--- src/rtl/array_shift_down.sv ---
// array_shift_down: multi-cycle engine for the shiftDown array instruction.
// Removes the element at `index` of heap array `array`, moves every higher
// element down one slot and returns the removed value plus the new length.
// The heap is reached through one read port (1-cycle latency) and one write
// port; the MOV phase reads and writes different addresses in the same cycle.
//
// Optional build macro: ARRAY_SHIFT_DOWN_CLEAR_TAIL_EN
//   defined   -> a CLR state zeroes the vacated top slot before FIN
//   undefined -> no CLR state, the vacated slot keeps its old value
//
// Handshake: start is sampled only in IDLE. A request is accepted on the
// rising edge where state is IDLE and start=1; busy is high from the next
// cycle until and including the single-cycle done pulse. error, value and
// sizeOut/sizeWe are meaningful only while done=1. start seen while busy is
// dropped, never queued and never acknowledged.
module array_shift_down #(
  parameter int MemoryElementWidth = 12,
  parameter int NArea              = 4,
  parameter int NArrays            = 2,
  localparam int W                 = MemoryElementWidth
) (
  input  logic         clock,
  input  logic         reset,
  input  logic         start,
  input  logic [W-1:0] array,
  input  logic [W-1:0] index,
  input  logic [W-1:0] size,
  output logic         busy,
  output logic         done,
  output logic         error,
  output logic [W-1:0] value,
  output logic [W-1:0] sizeOut,
  output logic         sizeWe,
  output logic [W-1:0] memAddrR,
  output logic         memRe,
  input  logic [W-1:0] memRdata,
  output logic [W-1:0] memAddrW,
  output logic         memWe,
  output logic [W-1:0] memWdata,
  output logic [2:0]   dbg_state_o
);

  typedef enum logic [2:0] {
    S_IDLE = 3'd0,
    S_RDV  = 3'd1,
    S_CAP  = 3'd2,
    S_MOV  = 3'd3,
    S_CLR  = 3'd4,
    S_FIN  = 3'd5
  } state_e;

  localparam logic [W-1:0] NAREA_W   = W'(NArea);
  localparam logic [W-1:0] NARRAYS_W = W'(NArrays);

  state_e       state_q;
  logic [W-1:0] base_q;
  logic [W-1:0] ptr_q;
  logic [W-1:0] len_q;

  logic         busy_q;
  logic         done_q;
  logic         error_q;
  logic [W-1:0] value_q;
  logic [W-1:0] sizeOut_q;
  logic         sizeWe_q;
  logic [W-1:0] memAddrR_q;
  logic         memRe_q;
  logic [W-1:0] memAddrW_q;
  logic         memWe_q;

  // Helper arithmetic, all modulo 2^W.
  logic [W-1:0] base_d;
  logic [W-1:0] ptr_p1;
  logic [W-1:0] ptr_p2;
  logic [W-1:0] ptr_p3;
  logic [W-1:0] len_m1;
  logic         reject;
  logic         last_step;

  assign base_d = NAREA_W * array;
  assign ptr_p1 = ptr_q + W'(1);
  assign ptr_p2 = ptr_q + W'(2);
  assign ptr_p3 = ptr_q + W'(3);
  assign len_m1 = len_q - W'(1);
  assign reject = (array >= NARRAYS_W) || (size == '0) || (index >= size);

  // The copy/capture phase ends when no further element above ptr remains.
  assign last_step = ((state_q == S_CAP) && !(ptr_p1 < len_q)) ||
                     ((state_q == S_MOV) && !(ptr_p2 < len_q));

  // Main sequencer; every output below is registered for the state being entered.
  always_ff @(posedge clock or negedge reset) begin
    if (!reset) begin
      state_q    <= S_IDLE;
      base_q     <= '0;
      ptr_q      <= '0;
      len_q      <= '0;
      busy_q     <= 1'b0;
      done_q     <= 1'b0;
      error_q    <= 1'b0;
      value_q    <= '0;
      sizeOut_q  <= '0;
      sizeWe_q   <= 1'b0;
      memAddrR_q <= '0;
      memRe_q    <= 1'b0;
      memAddrW_q <= '0;
      memWe_q    <= 1'b0;
    end else begin
      done_q   <= 1'b0;
      error_q  <= 1'b0;
      sizeWe_q <= 1'b0;
      memRe_q  <= 1'b0;
      memWe_q  <= 1'b0;

      unique case (state_q)
        S_IDLE: begin
          if (start) begin
            base_q <= base_d;
            ptr_q  <= index;
            len_q  <= size;
            busy_q <= 1'b1;
            if (reject) begin
              state_q <= S_FIN;
              done_q  <= 1'b1;
              error_q <= 1'b1;
            end else begin
              state_q    <= S_RDV;
              memRe_q    <= 1'b1;
              memAddrR_q <= base_d + index;
            end
          end
        end
        S_RDV: begin
          // Prefetch the first element that has to move down.
          state_q    <= S_CAP;
          memRe_q    <= (ptr_p1 < len_q);
          memAddrR_q <= base_q + ptr_p1;
        end
        S_CAP: begin
          value_q <= memRdata;
          if (ptr_p1 < len_q) begin
            state_q    <= S_MOV;
            memWe_q    <= 1'b1;
            memAddrW_q <= base_q + ptr_q;
            memRe_q    <= (ptr_p2 < len_q);
            memAddrR_q <= base_q + ptr_p2;
          end
        end
        S_MOV: begin
          ptr_q <= ptr_p1;
          if (ptr_p2 < len_q) begin
            memWe_q    <= 1'b1;
            memAddrW_q <= base_q + ptr_p1;
            memRe_q    <= (ptr_p3 < len_q);
            memAddrR_q <= base_q + ptr_p3;
          end
        end
        S_CLR: begin
          state_q   <= S_FIN;
          done_q    <= 1'b1;
          sizeWe_q  <= 1'b1;
          sizeOut_q <= len_m1;
        end
        S_FIN: begin
          state_q <= S_IDLE;
          busy_q  <= 1'b0;
        end
        default: begin
          state_q <= S_IDLE;
          busy_q  <= 1'b0;
        end
      endcase

      if (last_step) begin
`ifdef ARRAY_SHIFT_DOWN_CLEAR_TAIL_EN
        state_q    <= S_CLR;
        memWe_q    <= 1'b1;
        memAddrW_q <= base_q + len_m1;
`else
        state_q   <= S_FIN;
        done_q    <= 1'b1;
        sizeWe_q  <= 1'b1;
        sizeOut_q <= len_m1;
`endif
      end
    end
  end

  // Write data is the word read one cycle earlier, so it passes straight from
  // the read port during MOV; every other state (including CLR) writes zero.
  always_comb begin
    memWdata = '0;
    if (state_q == S_MOV) memWdata = memRdata;
  end

  assign busy        = busy_q;
  assign done        = done_q;
  assign error       = error_q;
  assign value       = value_q;
  assign sizeOut     = sizeOut_q;
  assign sizeWe      = sizeWe_q;
  assign memAddrR    = memAddrR_q;
  assign memRe       = memRe_q;
  assign memAddrW    = memAddrW_q;
  assign memWe       = memWe_q;
  assign dbg_state_o = state_q;

endmodule
--- config.mk ---
export PLATFORM = asap7
export DESIGN_NAME = array_shift_down
export DESIGN_NICKNAME = d
export VERILOG_FILES = /design/src/rtl/array_shift_down.sv
export SDC_FILE = /design/constraint.sdc
export NUM_CORES = 1
export LEC_CHECK = 0
export ABC_AREA = 1
export BUFFER_PORTS_ARGS = -buffer_cell BUFx2_ASAP7_75t_R
export CAP_MARGIN = 20
export CORE_ASPECT_RATIO = 2
export CORE_MARGIN = 1.5
export CORE_UTILIZATION = 64
export CORNER = TC
export DETAILED_ROUTE_END_ITERATION = 10
export PLACE_DENSITY_LB_ADDON = 0.1
export SYNTH_ARGS = -nofsm -noshare
export SYNTH_HDL_FRONTEND = slang
export SYNTH_SLANG_ARGS = --single-unit
--- constraint.sdc ---
# times in ps, capacitances in fF
create_clock -name clock -period 1055 [get_ports clock]
set_input_delay 316.5 -clock clock [delete_from_list [all_inputs] [get_ports clock]]
set_output_delay 316.5 -clock clock [all_outputs]
set_load 3 [all_outputs]
Yosys cells after proc, flatten, opt, wreduce, memory -nomap -nowiden --
Index checks and enable logic that the tools add are counted. W data, S select, Z words.
Storage, ports and cells: bits of input ports 51, output and inout bits 69, logic and storage cells 95, flip-flop bits (word level) 91
Operators by class: bitwise operators 1, add/subtract/negate cells 9, multiplexer cells 35, $lt $le $gt $ge 5, reductions and logical operators 20, equality and inequality tests 11
Operators by type and width (number):
- $mux W12 | 10
- $add A12 B12 Y12 | 5
- $pmux W12 S2 | 2
- $pmux W12 S4 | 1
- $lt A12 B12 Y1 | 3
- $add A12 B2 Y12 const B | 2
- $pmux W3 S5 | 1
- $mux W1 | 13
- $add A12 B1 Y12 const B | 1
- $ge A12 B12 Y1 | 1
- $ge A12 B2 Y1 const B | 1
- $logic_not A12 Y1 | 1
- $mux W3 | 4
- $sub A12 B1 Y12 const B | 1
- $eq A3 B2 Y1 const B | 2
- $ne A2 B2 Y1 const B | 3
- $pmux W1 S2 | 3
- $reduce_and A2 Y1 | 3
- $reduce_and A3 Y1 | 2
- $reduce_bool A2 Y1 | 3
- $reduce_and A5 Y1 | 1
- $ne A2 B1 Y1 const B | 2
- $pmux W1 S4 | 1
- $reduce_bool A4 Y1 | 1
- 10 further kinds | 14

Longest topological paths before layout --
Gate-level depths: netlist (run 1).
depth in word-level cells 7, gate-level depth with buffers 19

Worst setup path before layout (run 1) --
Ideal clock, no wire load.
kind input to output, start input port memRdata[0], end output port memWdata[0], slack 389.0 ps, required time 738.5 ps, buffers on the path 0, cell stages on the path 1, data arrival time 349.5 ps, path through AND3x1
On the way: longest elaborated chain between the ends 1
Ends and longest elaborated chain:
- from (decl) | line 36 | input logic [W-1:0] memRdata,
- $mux W12 | line 193 | if (state_q == S_MOV) memWdata = memRdata;
- to (decl) | line 39 | output logic [W-1:0] memWdata,
No other way between the ends.

Worst setup path after layout (run 1) --
start input port memRdata[11], end output port memWdata[11]
Same word-level chain as after synthesis.

==> impl_metrics.py, run 1 <==
metrics = {
    "route": {
        "drt_first_pass_iters": 4,
        "drt_iter0_markers": 135,
        "highest_layer": "M5",
        "ant_nets": 0,
        "wl_m4_um": 275,
        "route.detailed.drc": 0,
        "avgViaCountPerCell": 6.98,
        "wl_um": 3100,
        "dr_wl_m3_um": 1750,
        "num_vias": 9760,
        "drt-m2-wl_um": 931,
        "route.detailed.wl_per_inst_um": 2.22,
    },
    "floorplan": {
        "core_area_um2": 197,
        "initial_core_util": 0.652,
        "die_w_um": 13.0,
        "ios": 120,
        "rows": 73,
        "die_y_um": 23.0,
        "dieArea_um2": 300,
    },
    "logic_synthesis": {
        "yosysTopAreaCellShare": 0.269,
        "ys_top_cells_by_area": "DFFASRHQNx1 27%, NOR2x1 7.8%, NAND2x1 7.8%",
        "synth_top_flop_cell": "DFFASRHQNx1",
        "synthTopCellsByCount": "176 x INVx1, 115 x NOR2x1, 114 x NAND2x1",
        "ys_ff_latch": 91,
        "yosysSeqAreaShare": 0.269,
        "avgSynthCellArea_um2": 0.119,
        "netlist_instances": 1076,
        "synth.most_common_cell": "INVx1",
        "yosysWarnings": 1,
        "synth_cell_types": 43,
        "netlist_area_um2": 128,
        "async_reset_ff_frac": 1.00,
        "synth_area_leader_cell": "DFFASRHQNx1",
    },
    "finish": {
        "diodes": 0,
        "final_core_util": 0.722,
        "drive_gt1_frac": 0.241,
        "regArea_um2": 34.5,
        "fillCellCount": 1152,
        "finish.net_count": 1306,
        "multi_input_area_um2": 80.7,
        "areaGrowthSynthToFinish_pct": 10.7,
        "stdcell_count": 1399,
    },
    "worst_setup_path": {
        "cp-end-kind": "output port",
        "critPathMostFrequentCell": "BUFx2",
        "arrival_ps": 381,
        "cpMaxStageDelayCell": "BUFx2",
        "start_kind": "input pin",
        "crit_chain": "BUFx2, AND3x1, BUFx2",
        "rrSetupSlack_ps": 428,
        "crit_type": "in2out",
        "required_ps": 739,
        "max_stage_delay_ps": 25,
        "path_max_fanout": 2,
    },
    "power_and_ir_drop": {
        "power_frac_comb": 0.741,
        "power.share.sequential": 0.206,
        "internal-power_mw": 0.535,
        "power_density_mw_per_mm2": 7940,
        "p_clk_frac": 0.053,
        "power.switching_mw": 0.593,
        "ir_worst_vdd_mv": 3.04,
        "p_leak_nw": 92.6,
        "switching_share": 0.526,
        "finalPower_mw": 1.13,
    },
    "clocking": {
        "ctsResizeCount": 0,
        "clock_path_buffers": 2,
        "clk_latency_ps": 69,
        "clock_sinks": 91,
        "post-cts-setup-buffers": 0,
        "numCtsBuffers": 9,
        "cts_root_buffer": "BUFx4",
        "holdBufCountCts": 0,
        "path_clk_slew_ps": 32,
        "ctsHtreeMaxLevel": 3,
        "tritoncts": "done",
    },
    "sta": {
        "setup_viol": 0,
        "fmax_ghz": 1.43,
        "fin_crit_ps": 697,
        "slew_violations": 0,
        "max-slew-margin-rel": 0.258,
        "finalHoldViolCount": 0,
        "fin_setup_tns_ps": 0,
        "rsz0062_at_grt": "false",
        "worst_pin_slew_ps": 237,
        "finalCritPeriodShare": 0.661,
        "fin_skew_ps": 6.07,
    },
    "grt": {
        "grt_pass1_wl_um": 4680,
        "grt_max_degree": 57,
        "grtUsageTotal": 0.125,
        "grt_pass1_vias": 8781,
        "grt_overflow_total": 0,
    },
    "job": {
        "maxCapViolCount": 0,
    },
    "placed_design": {
        "dp_hpwl_um": 2560,
        "port_buffers": 119,
        "placedCellCount": 1383,
        "place_congestion": 0.594,
    },
    "status": {
        "status": "finished clean",
    },
    "worst_hold_path": {
        "hold_class": "reg2reg",
    },
}
-- final cells by class --
class                   count  area share
clock buffers              11     0.00821
clock inverters             5     0.00318
inverters                 181      0.0564
multi-input cells         751       0.568
flip-flops and latches     91       0.243
well taps                 146      0.0300
tie cells                  91      0.0280
repair buffers            123      0.0636
-- flip-flops by register name, indices dropped and copies added, names as in the netlist, 3 cells and up --
| name | cells |
|---|---|
| len_q | 12 |
| memAddrR | 12 |
| memAddrW | 12 |
| ptr_q | 12 |
| sizeOut | 12 |
| value | 12 |
| base_q | 10 |
| dbg_state_o | 3 |
-- metrics by stage --
step	setup WS [ps]	hold WS, ps	area, um^2
2_1_floorplan	389	54.7	132
3_3_place_gp	358	56.6	141
3_5_place_dp	357	57.0	141
4_1_cts	357	55.9	142
5_1_grt	356	57.9	142
6_report	358	55.8	142
-- worst paths after layout --
path | start | to | depth (start not counted)
setup reg to reg | ptr_q[0] | sizeOut[8] | 13
min in group asynchronous | reset | len_q[9] | 1
max in group asynchronous | reset | memAddrR[9] | 2
hold / removal | memAddrW[9] | memAddrW[9] | 1
hold reg to reg | memAddrW[9] | memAddrW[9] | 1
setup / recovery | memRdata[11] | memWdata[11] | 3
-- power by group through the flow --
stage / combinational (mW) / clock [mW] / sequential, mW
6_report: 0.836 / 0.0599 / 0.232
4_1_cts: 0.833 / 0.0601 / 0.232
3_5_place_dp: 0.831 / 0 / 0.235
2_1_floorplan: 0.773 / 0 / 0.201
5_1_grt: 0.869 / 0.0631 / 0.236
3_3_place_gp: 0.824 / 0 / 0.234
-- cells in the final DEF, fill, tap and decap left out, types with 14 or more instances in the layout --
cell type    synthesis  layout
AO21x1              92      92
OA21x2              14      14
DFFASRHQNx1         91      91
AND3x1              57      57
TIEHIx1              1      91
NAND2x1            114     114
NOR2x1             115     115
NAND2x2             15      15
INVx1              176     176
XOR2x2              54      54
AND2x2              31      31
NAND3x1             15      15
OAI21x1             76      76
OR3x1               15      15
BUFx2               35     119
AOI21x1             55      55
-- kinds of logic (layout without fill, tap and decap cells) --
group | after synthesis | in the layout | share of synthesized area
AND/OR/NAND/NOR | 395 | 395 | 0.293
AO/OA/AOI/OAI | 274 | 274 | 0.233
buffers and inverters | 233 | 320 | 0.103
flip-flops | 91 | 91 | 0.269
XOR/XNOR | 65 | 65 | 0.0813
adder cells (fa/ha/maj) | 17 | 17 | 0.0213
other | 1 | 91 | 0.000341
-- per-layer routing --
metal  GRT usage  vias to the layer above
M1             -                     3689
M2         0.238                     5355
M3         0.294                      618
M4        0.0246                       98
M5        0.0443                        0
M6             0                        0
M7             0                        -
-- worst max-delay path, delay by kind of cell --
kind | cells | cell delay [ps]
and+or+nand+nor | 1 | 24
buffers and inverters | 2 | 40
Note: power is estimated with default switching activity, not from simulation.
==> run 2, diff against run 1 <==
--- a/config.mk
+++ b/config.mk
@@ -10,7 +10,7 @@
 export CAP_MARGIN = 20
 export CORE_ASPECT_RATIO = 2
 export CORE_MARGIN = 1.5
-export CORE_UTILIZATION = 64
+export CORE_UTILIZATION = 54
 export CORNER = TC
 export DETAILED_ROUTE_END_ITERATION = 10
 export PLACE_DENSITY_LB_ADDON = 0.1
==> constraint.sdc (replaced) <==
# times in ps, capacitances in fF
create_clock -name clock -period 620 [get_ports clock]
set_input_delay 186 -clock clock [delete_from_list [all_inputs] [get_ports clock]]
set_output_delay 186 -clock clock [all_outputs]
set_load 3 [all_outputs]
==> run 2 against run 1 <==
  * Register-to-register slack got worse by 360 ps
  * Largest cell class unchanged
  * Setup slack got worse by 290 ps
  * Clock power rose by 120%
==> impl_metrics.py, run 2 (synthesis gave the netlist of run 1 again) <==
metrics = {
    "worst_setup_path": {
        "max_stage_delay_ps": 104,
        "crit_family": "simple AND/OR/NAND/NOR gates",
        "critPathMostFrequentCell": "NOR2x2",
        "required_ps": 659,
        "path_max_fanout": 15,
        "rr_worst_depth": 17,
        "cp-end-kind": "flip-flop",
        "crit_chain": "NOR2x2, NAND2x2, NOR2x2, NAND2x2, NOR2x2, NOR2x1, AOI21x1, NAND2x1, NOR2x1, NAND2x2, AOI21x1, AOI21x1, INVx4, NOR2x2, BUFx6f, NAND2x1, OAI21x1",
        "r2r_end": "sizeOut[7]",
        "rrSetupSlack_ps": 67,
        "r2r-start": "ptr_q[4]",
        "crit_buf_inv": 2,
        "arrival_ps": 592,
        "crit_type": "reg2reg",
        "cpMaxStageDelayCell": "DFFASRHQNx1",
        "start_kind": "flip-flop",
    },
    "status": {
        "status": "finished clean",
    },
    "sta": {
        "fin_setup_tns_ps": 0,
        "finalCritPeriodShare": 0.892,
        "fin_skew_ps": 4.90,
        "finalHoldViolCount": 0,
        "max-slew-margin-rel": 0.495,
        "fin_crit_ps": 553,
        "worst_pin_slew_ps": 162,
        "rsz0062_at_grt": "false",
        "setup_viol": 0,
        "slew_violations": 0,
        "fmax_ghz": 1.81,
    },
    "power_and_ir_drop": {
        "p_leak_nw": 95.7,
        "ir_worst_vdd_mv": 5.54,
        "power_density_mw_per_mm2": 13600,
    },
    "finish": {
        "multi_input_area_um2": 80.7,
        "finish.net_count": 1320,
        "final_common_cell": "INVx1",
        "final_cell_area_um2": 145,
        "layout_common_cells": "176 x INVx1, 119 x BUFx2, 115 x NOR2x1, 114 x NAND2x1, 92 x AO21x1",
        "areaGrowthSynthToFinish_pct": 12.5,
        "regArea_um2": 34.5,
        "drive_gt1_frac": 0.249,
        "diodes": 0,
        "stdcell_count": 1427,
        "fillCellCount": 1382,
    },
    "grt": {
        "grt_overflow_total": 0,
        "m3_usage": 0.278,
        "grt_max_degree": 48,
        "busiest_layer": "M3",
        "m4_usage": 0.0265,
        "grt_pass1_vias": 8952,
        "use_m2": 0.215,
        "grtUsageTotal": 0.118,
        "grt_pass1_wl_um": 5050,
    },
    "worst_hold_path": {
        "hold-path-cell-count": 1,
        "hold_class": "reg2reg",
        "hp-start": "memAddrR[3]",
        "hold_end": "memAddrR[3]",
    },
    "floorplan": {
        "ios": 120,
        "rows": 80,
        "die_w_um": 13.9,
        "die_y_um": 24.8,
        "core_area_um2": 234,
        "dieArea_um2": 345,
        "initial_core_util": 0.548,
    },
    "clocking": {
        "path_clk_slew_ps": 21,
        "clock_sinks": 91,
        "clk_latency_ps": 58,
        "numCtsBuffers": 9,
        "post-cts-setup-buffers": 0,
        "clock_path_buffers": 2,
        "cts_root_buffer": "BUFx8",
        "tritoncts": "done",
        "ctsHtreeMaxLevel": 3,
        "ctsResizeCount": 0,
        "holdBufCountCts": 0,
    },
    "job": {
        "maxCapViolCount": 0,
    },
    "route": {
        "drt_iter0_markers": 142,
        "ant_nets": 0,
        "num_vias": 9720,
        "route.detailed.wl_per_inst_um": 2.36,
        "drt_first_pass_iters": 4,
        "wl_um": 3360,
        "route.detailed.drc": 0,
        "avgViaCountPerCell": 6.81,
    },
    "placed_design": {
        "dp_hpwl_um": 2780,
        "placed_area_um2": 142,
        "place_congestion": 0.601,
        "port_buffers": 119,
        "placedCellCount": 1411,
    },
}
-- run 2: changes by cell type in the layout (fill, tap and decap cells not counted) --
cell,previous run,this run
BUFx3,5,17
BUFx4,9,0
BUFx6f,0,2
BUFx8,1,10
-- run 2: through the flow --
stage	utilization	hold slack, ps	total power [mW]	setup WS, ps
floorplan	-	54.7	1.66	150
finish	0.616	55.7	1.97	67.1
CTS	0.616	56.3	1.97	75.6
global placement	0.607	56.4	1.83	78.9
global route	0.616	57.8	2.04	48.1
detailed placement	0.607	56.9	1.84	69.1
-- run 2: worst max-delay path by stage --
stage,startpoint,end,slack (ps),cells past startpoint
3_5_place_dp,ptr_q[4],sizeOut[7],69,17
6_report,ptr_q[4],sizeOut[7],67,17
4_1_cts,ptr_q[4],sizeOut[8],76,17
5_1_grt,ptr_q[4],sizeOut[7],48,17
2_1_floorplan,index[2],memAddrR[10],150,14
3_3_place_gp,ptr_q[4],sizeOut[8],79,17
-- run 2: final cells by class --
class / count / share of cell area
clock buffers: 11 / 0.0126
clock inverters: 5 / 0.00313
repair buffers: 137 / 0.0718
inverters: 181 / 0.0555
flip-flops and latches: 91 / 0.239
tie cells: 91 / 0.0275
well taps: 160 / 0.0323
multi-input cells: 751 / 0.558
-- run 2: routing by layer --
layer  routed length, um  vias to the layer above
M4                   269                       87
M2                  1020                     5405
M5                   177                        0
M3                  1890                      512
M6                     0                        0
M1                     -                     3716
M7                     0                        -
-- run 2: where the power goes --
part           internal [mW]  leakage (nW)  switching, mW  total [mW]
clock network         0.0606          2.99         0.0683       0.129
registers              0.288          15.4         0.0909       0.379
logic                  0.598          77.3          0.863        1.46
total                  0.946          95.7           1.02        1.97
==> run 3, diff against run 2 <==
--- a/config.mk
+++ b/config.mk
@@ -6,14 +6,15 @@
 export NUM_CORES = 1
 export LEC_CHECK = 0
 export ABC_AREA = 1
-export BUFFER_PORTS_ARGS = -buffer_cell BUFx2_ASAP7_75t_R
 export CAP_MARGIN = 20
 export CORE_ASPECT_RATIO = 2
 export CORE_MARGIN = 1.5
-export CORE_UTILIZATION = 54
+export CORE_UTILIZATION = 64
 export CORNER = TC
 export DETAILED_ROUTE_END_ITERATION = 10
+export DONT_BUFFER_PORTS = 1
 export PLACE_DENSITY_LB_ADDON = 0.1
+export SLEW_MARGIN = 20
 export SYNTH_ARGS = -nofsm -noshare
 export SYNTH_HDL_FRONTEND = slang
 export SYNTH_SLANG_ARGS = --single-unit
==> constraint.sdc (replaced) <==
# times in ps, capacitances in fF
create_clock -name clock -period 665 [get_ports clock]
set_input_delay 199.5 -clock clock [delete_from_list [all_inputs] [get_ports clock]]
set_output_delay 199.5 -clock clock [all_outputs]
set_load 3 [all_outputs]
==> run 3 against run 2 <==
  * Die area shrank 13%
  * Clock power shrank 24%
  * Largest power group unchanged
  * Clock skew is 0.94 ps higher
  * Highest routed layer unchanged
  * Critical path type unchanged
==> impl_metrics.py, run 3 (synthesis gave the netlist of run 1 again) <==
metrics = {
    "finish": {
        "layout_common_cells": "176 x INVx1, 115 x NOR2x1, 114 x NAND2x1, 92 x AO21x1",
        "finish.net_count": 1194,
        "diodes": 0,
        "drive_gt1_frac": 0.167,
        "stdcell_count": 1287,
        "final_cell_area_um2": 134,
        "areaGrowthSynthToFinish_pct": 4.69,
        "fillCellCount": 1206,
        "final_common_cell": "INVx1",
    },
    "sta": {
        "fin_setup_tns_ps": 0,
        "fin_skew_ps": 5.84,
        "setup_slack_ps": 103,
        "finalCritPeriodShare": 0.844,
        "fin_crit_ps": 562,
        "fmax_ghz": 1.78,
        "rsz0062_at_grt": "false",
        "finalHoldViolCount": 0,
        "setup_viol": 0,
        "slew_violations": 0,
        "max-slew-margin-rel": 0.409,
        "worst_pin_slew_ps": 189,
    },
    "route": {
        "drt-m2-wl_um": 939,
        "num_vias": 9401,
        "route.detailed.drc": 0,
        "dr_wl_m3_um": 1800,
        "route.detailed.wl_per_inst_um": 2.54,
        "ant_nets": 0,
        "drt_first_pass_iters": 4,
        "wl_m4_um": 322,
        "drt_iter0_markers": 151,
        "avgViaCountPerCell": 7.30,
        "wl_um": 3270,
    },
    "clocking": {
        "clock_sinks": 91,
        "clk_latency_ps": 70,
        "post-cts-setup-buffers": 0,
        "path_clk_slew_ps": 31,
        "cts_root_buffer": "BUFx4",
        "clock_path_buffers": 2,
        "ctsResizeCount": 0,
        "ctsHtreeMaxLevel": 3,
        "holdBufCountCts": 0,
        "numCtsBuffers": 9,
        "tritoncts": "done",
    },
    "worst_setup_path": {
        "crit_type": "reg2reg",
        "path_max_fanout": 17,
        "rr_worst_depth": 14,
        "required_ps": 716,
        "cp-end-kind": "flip-flop",
        "arrival_ps": 612,
        "start_kind": "flip-flop",
    },
    "grt": {
        "grt_pass1_wl_um": 4820,
        "use_m2": 0.240,
        "m4_usage": 0.0323,
        "grt_overflow_total": 0,
        "m3_usage": 0.306,
        "grtUsageTotal": 0.132,
        "grt_pass1_vias": 8593,
        "grt_max_degree": 92,
        "busiest_layer": "M3",
    },
    "status": {
        "status": "finished clean",
    },
    "floorplan": {
        "dieArea_um2": 300,
        "die_w_um": 13.0,
        "core_area_um2": 197,
        "die_y_um": 23.0,
        "initial_core_util": 0.652,
        "rows": 73,
        "ios": 120,
    },
    "power_and_ir_drop": {
        "internal-power_mw": 0.813,
        "power_density_mw_per_mm2": 13000,
        "p_clk_frac": 0.056,
        "ir_worst_vdd_mv": 4.88,
        "power.switching_mw": 0.935,
        "switching_share": 0.535,
        "p_leak_nw": 84.6,
        "power.share.sequential": 0.206,
        "power_frac_comb": 0.738,
    },
    "worst_hold_path": {
        "hold_class": "reg2reg",
        "hold-path-cell-count": 1,
    },
    "placed_design": {
        "placedCellCount": 1271,
        "port_buffers": 0,
        "placed_area_um2": 133,
        "dp_hpwl_um": 2680,
        "pre_cts_slack_ps": 116,
        "place_congestion": 0.617,
    },
    "job": {
        "maxCapViolCount": 0,
    },
}
## run 3: cell count changes in the layout (fill, tap and decap cells not counted), sizes merged
| cell | before | now |
|---|---|---|
| CKINVDC | 0 | 1 |
| BUF | 148 | 21 |
## run 3: critical path: stages, from the launching register on
cell,delay (ps)
DFFASRHQNx1,113
NOR2x1,53
NAND2x1,40
NOR3x1,34
XOR2x2,41
XOR2x2,36
AOI21x1,10
NAND2x1,16
AOI21x1,21
AOI21x1,40
INVx4,17
NOR2x2,38
BUFx6f,42
NAND2x1,17
OAI21x1,10
## run 3: metal layers
metal,vias up,part of all wire
M5,0,0.061
M4,100,0.099
M3,626,0.55
M6,0,0
M7,-,0
M1,3465,-
M2,5210,0.29
## run 3: through the flow
stage / utilization / hold slack, ps / total power, mW
detailed placement: 0.673 / 57.3 / 1.65
CTS: 0.683 / 56.0 / 1.74
floorplan: - / 54.7 / 1.55
finish: 0.683 / 55.2 / 1.75
global route: 0.683 / 57.1 / 1.81
global placement: 0.673 / 56.6 / 1.63
## run 3: final timing paths
| check | from | end | slack (ps) |
|---|---|---|---|
| max | ptr_q[1] | sizeOut[7] | 103 |
| min | memAddrR[6] | memAddrR[6] | 55 |
| max reg2reg | ptr_q[1] | sizeOut[7] | 103 |
| min reg2reg | memAddrR[6] | memAddrR[6] | 55 |
| max in group asynchronous | reset | memAddrW[7] | 509 |
| min in group asynchronous | reset | ptr_q[11] | 102 |
## run 3: power by group through the flow
stage,Combinational (mW),Clock (mW),Sequential [mW]
after floorplan,1.23,0,0.319
after global placement,1.27,0,0.363
after detailed placement,1.28,0,0.364
after CTS,1.28,0.0988,0.359
after global routing,1.34,0.104,0.364
final,1.29,0.0980,0.359
## run 3: layout make-up
cell class / count / area, um^2 / area share
Sequential cell: 91 / 34.5 / 0.257
Tie cell: 91 / 3.98 / 0.0296
Multi-Input combinational cell: 751 / 80.7 / 0.600
Inverter: 181 / 8.02 / 0.0596
Clock buffer: 10 / 1.09 / 0.00813
Clock inverter: 6 / 0.802 / 0.00596
Timing Repair Buffer: 11 / 1.08 / 0.00803
Tap cell: 146 / 4.26 / 0.0317
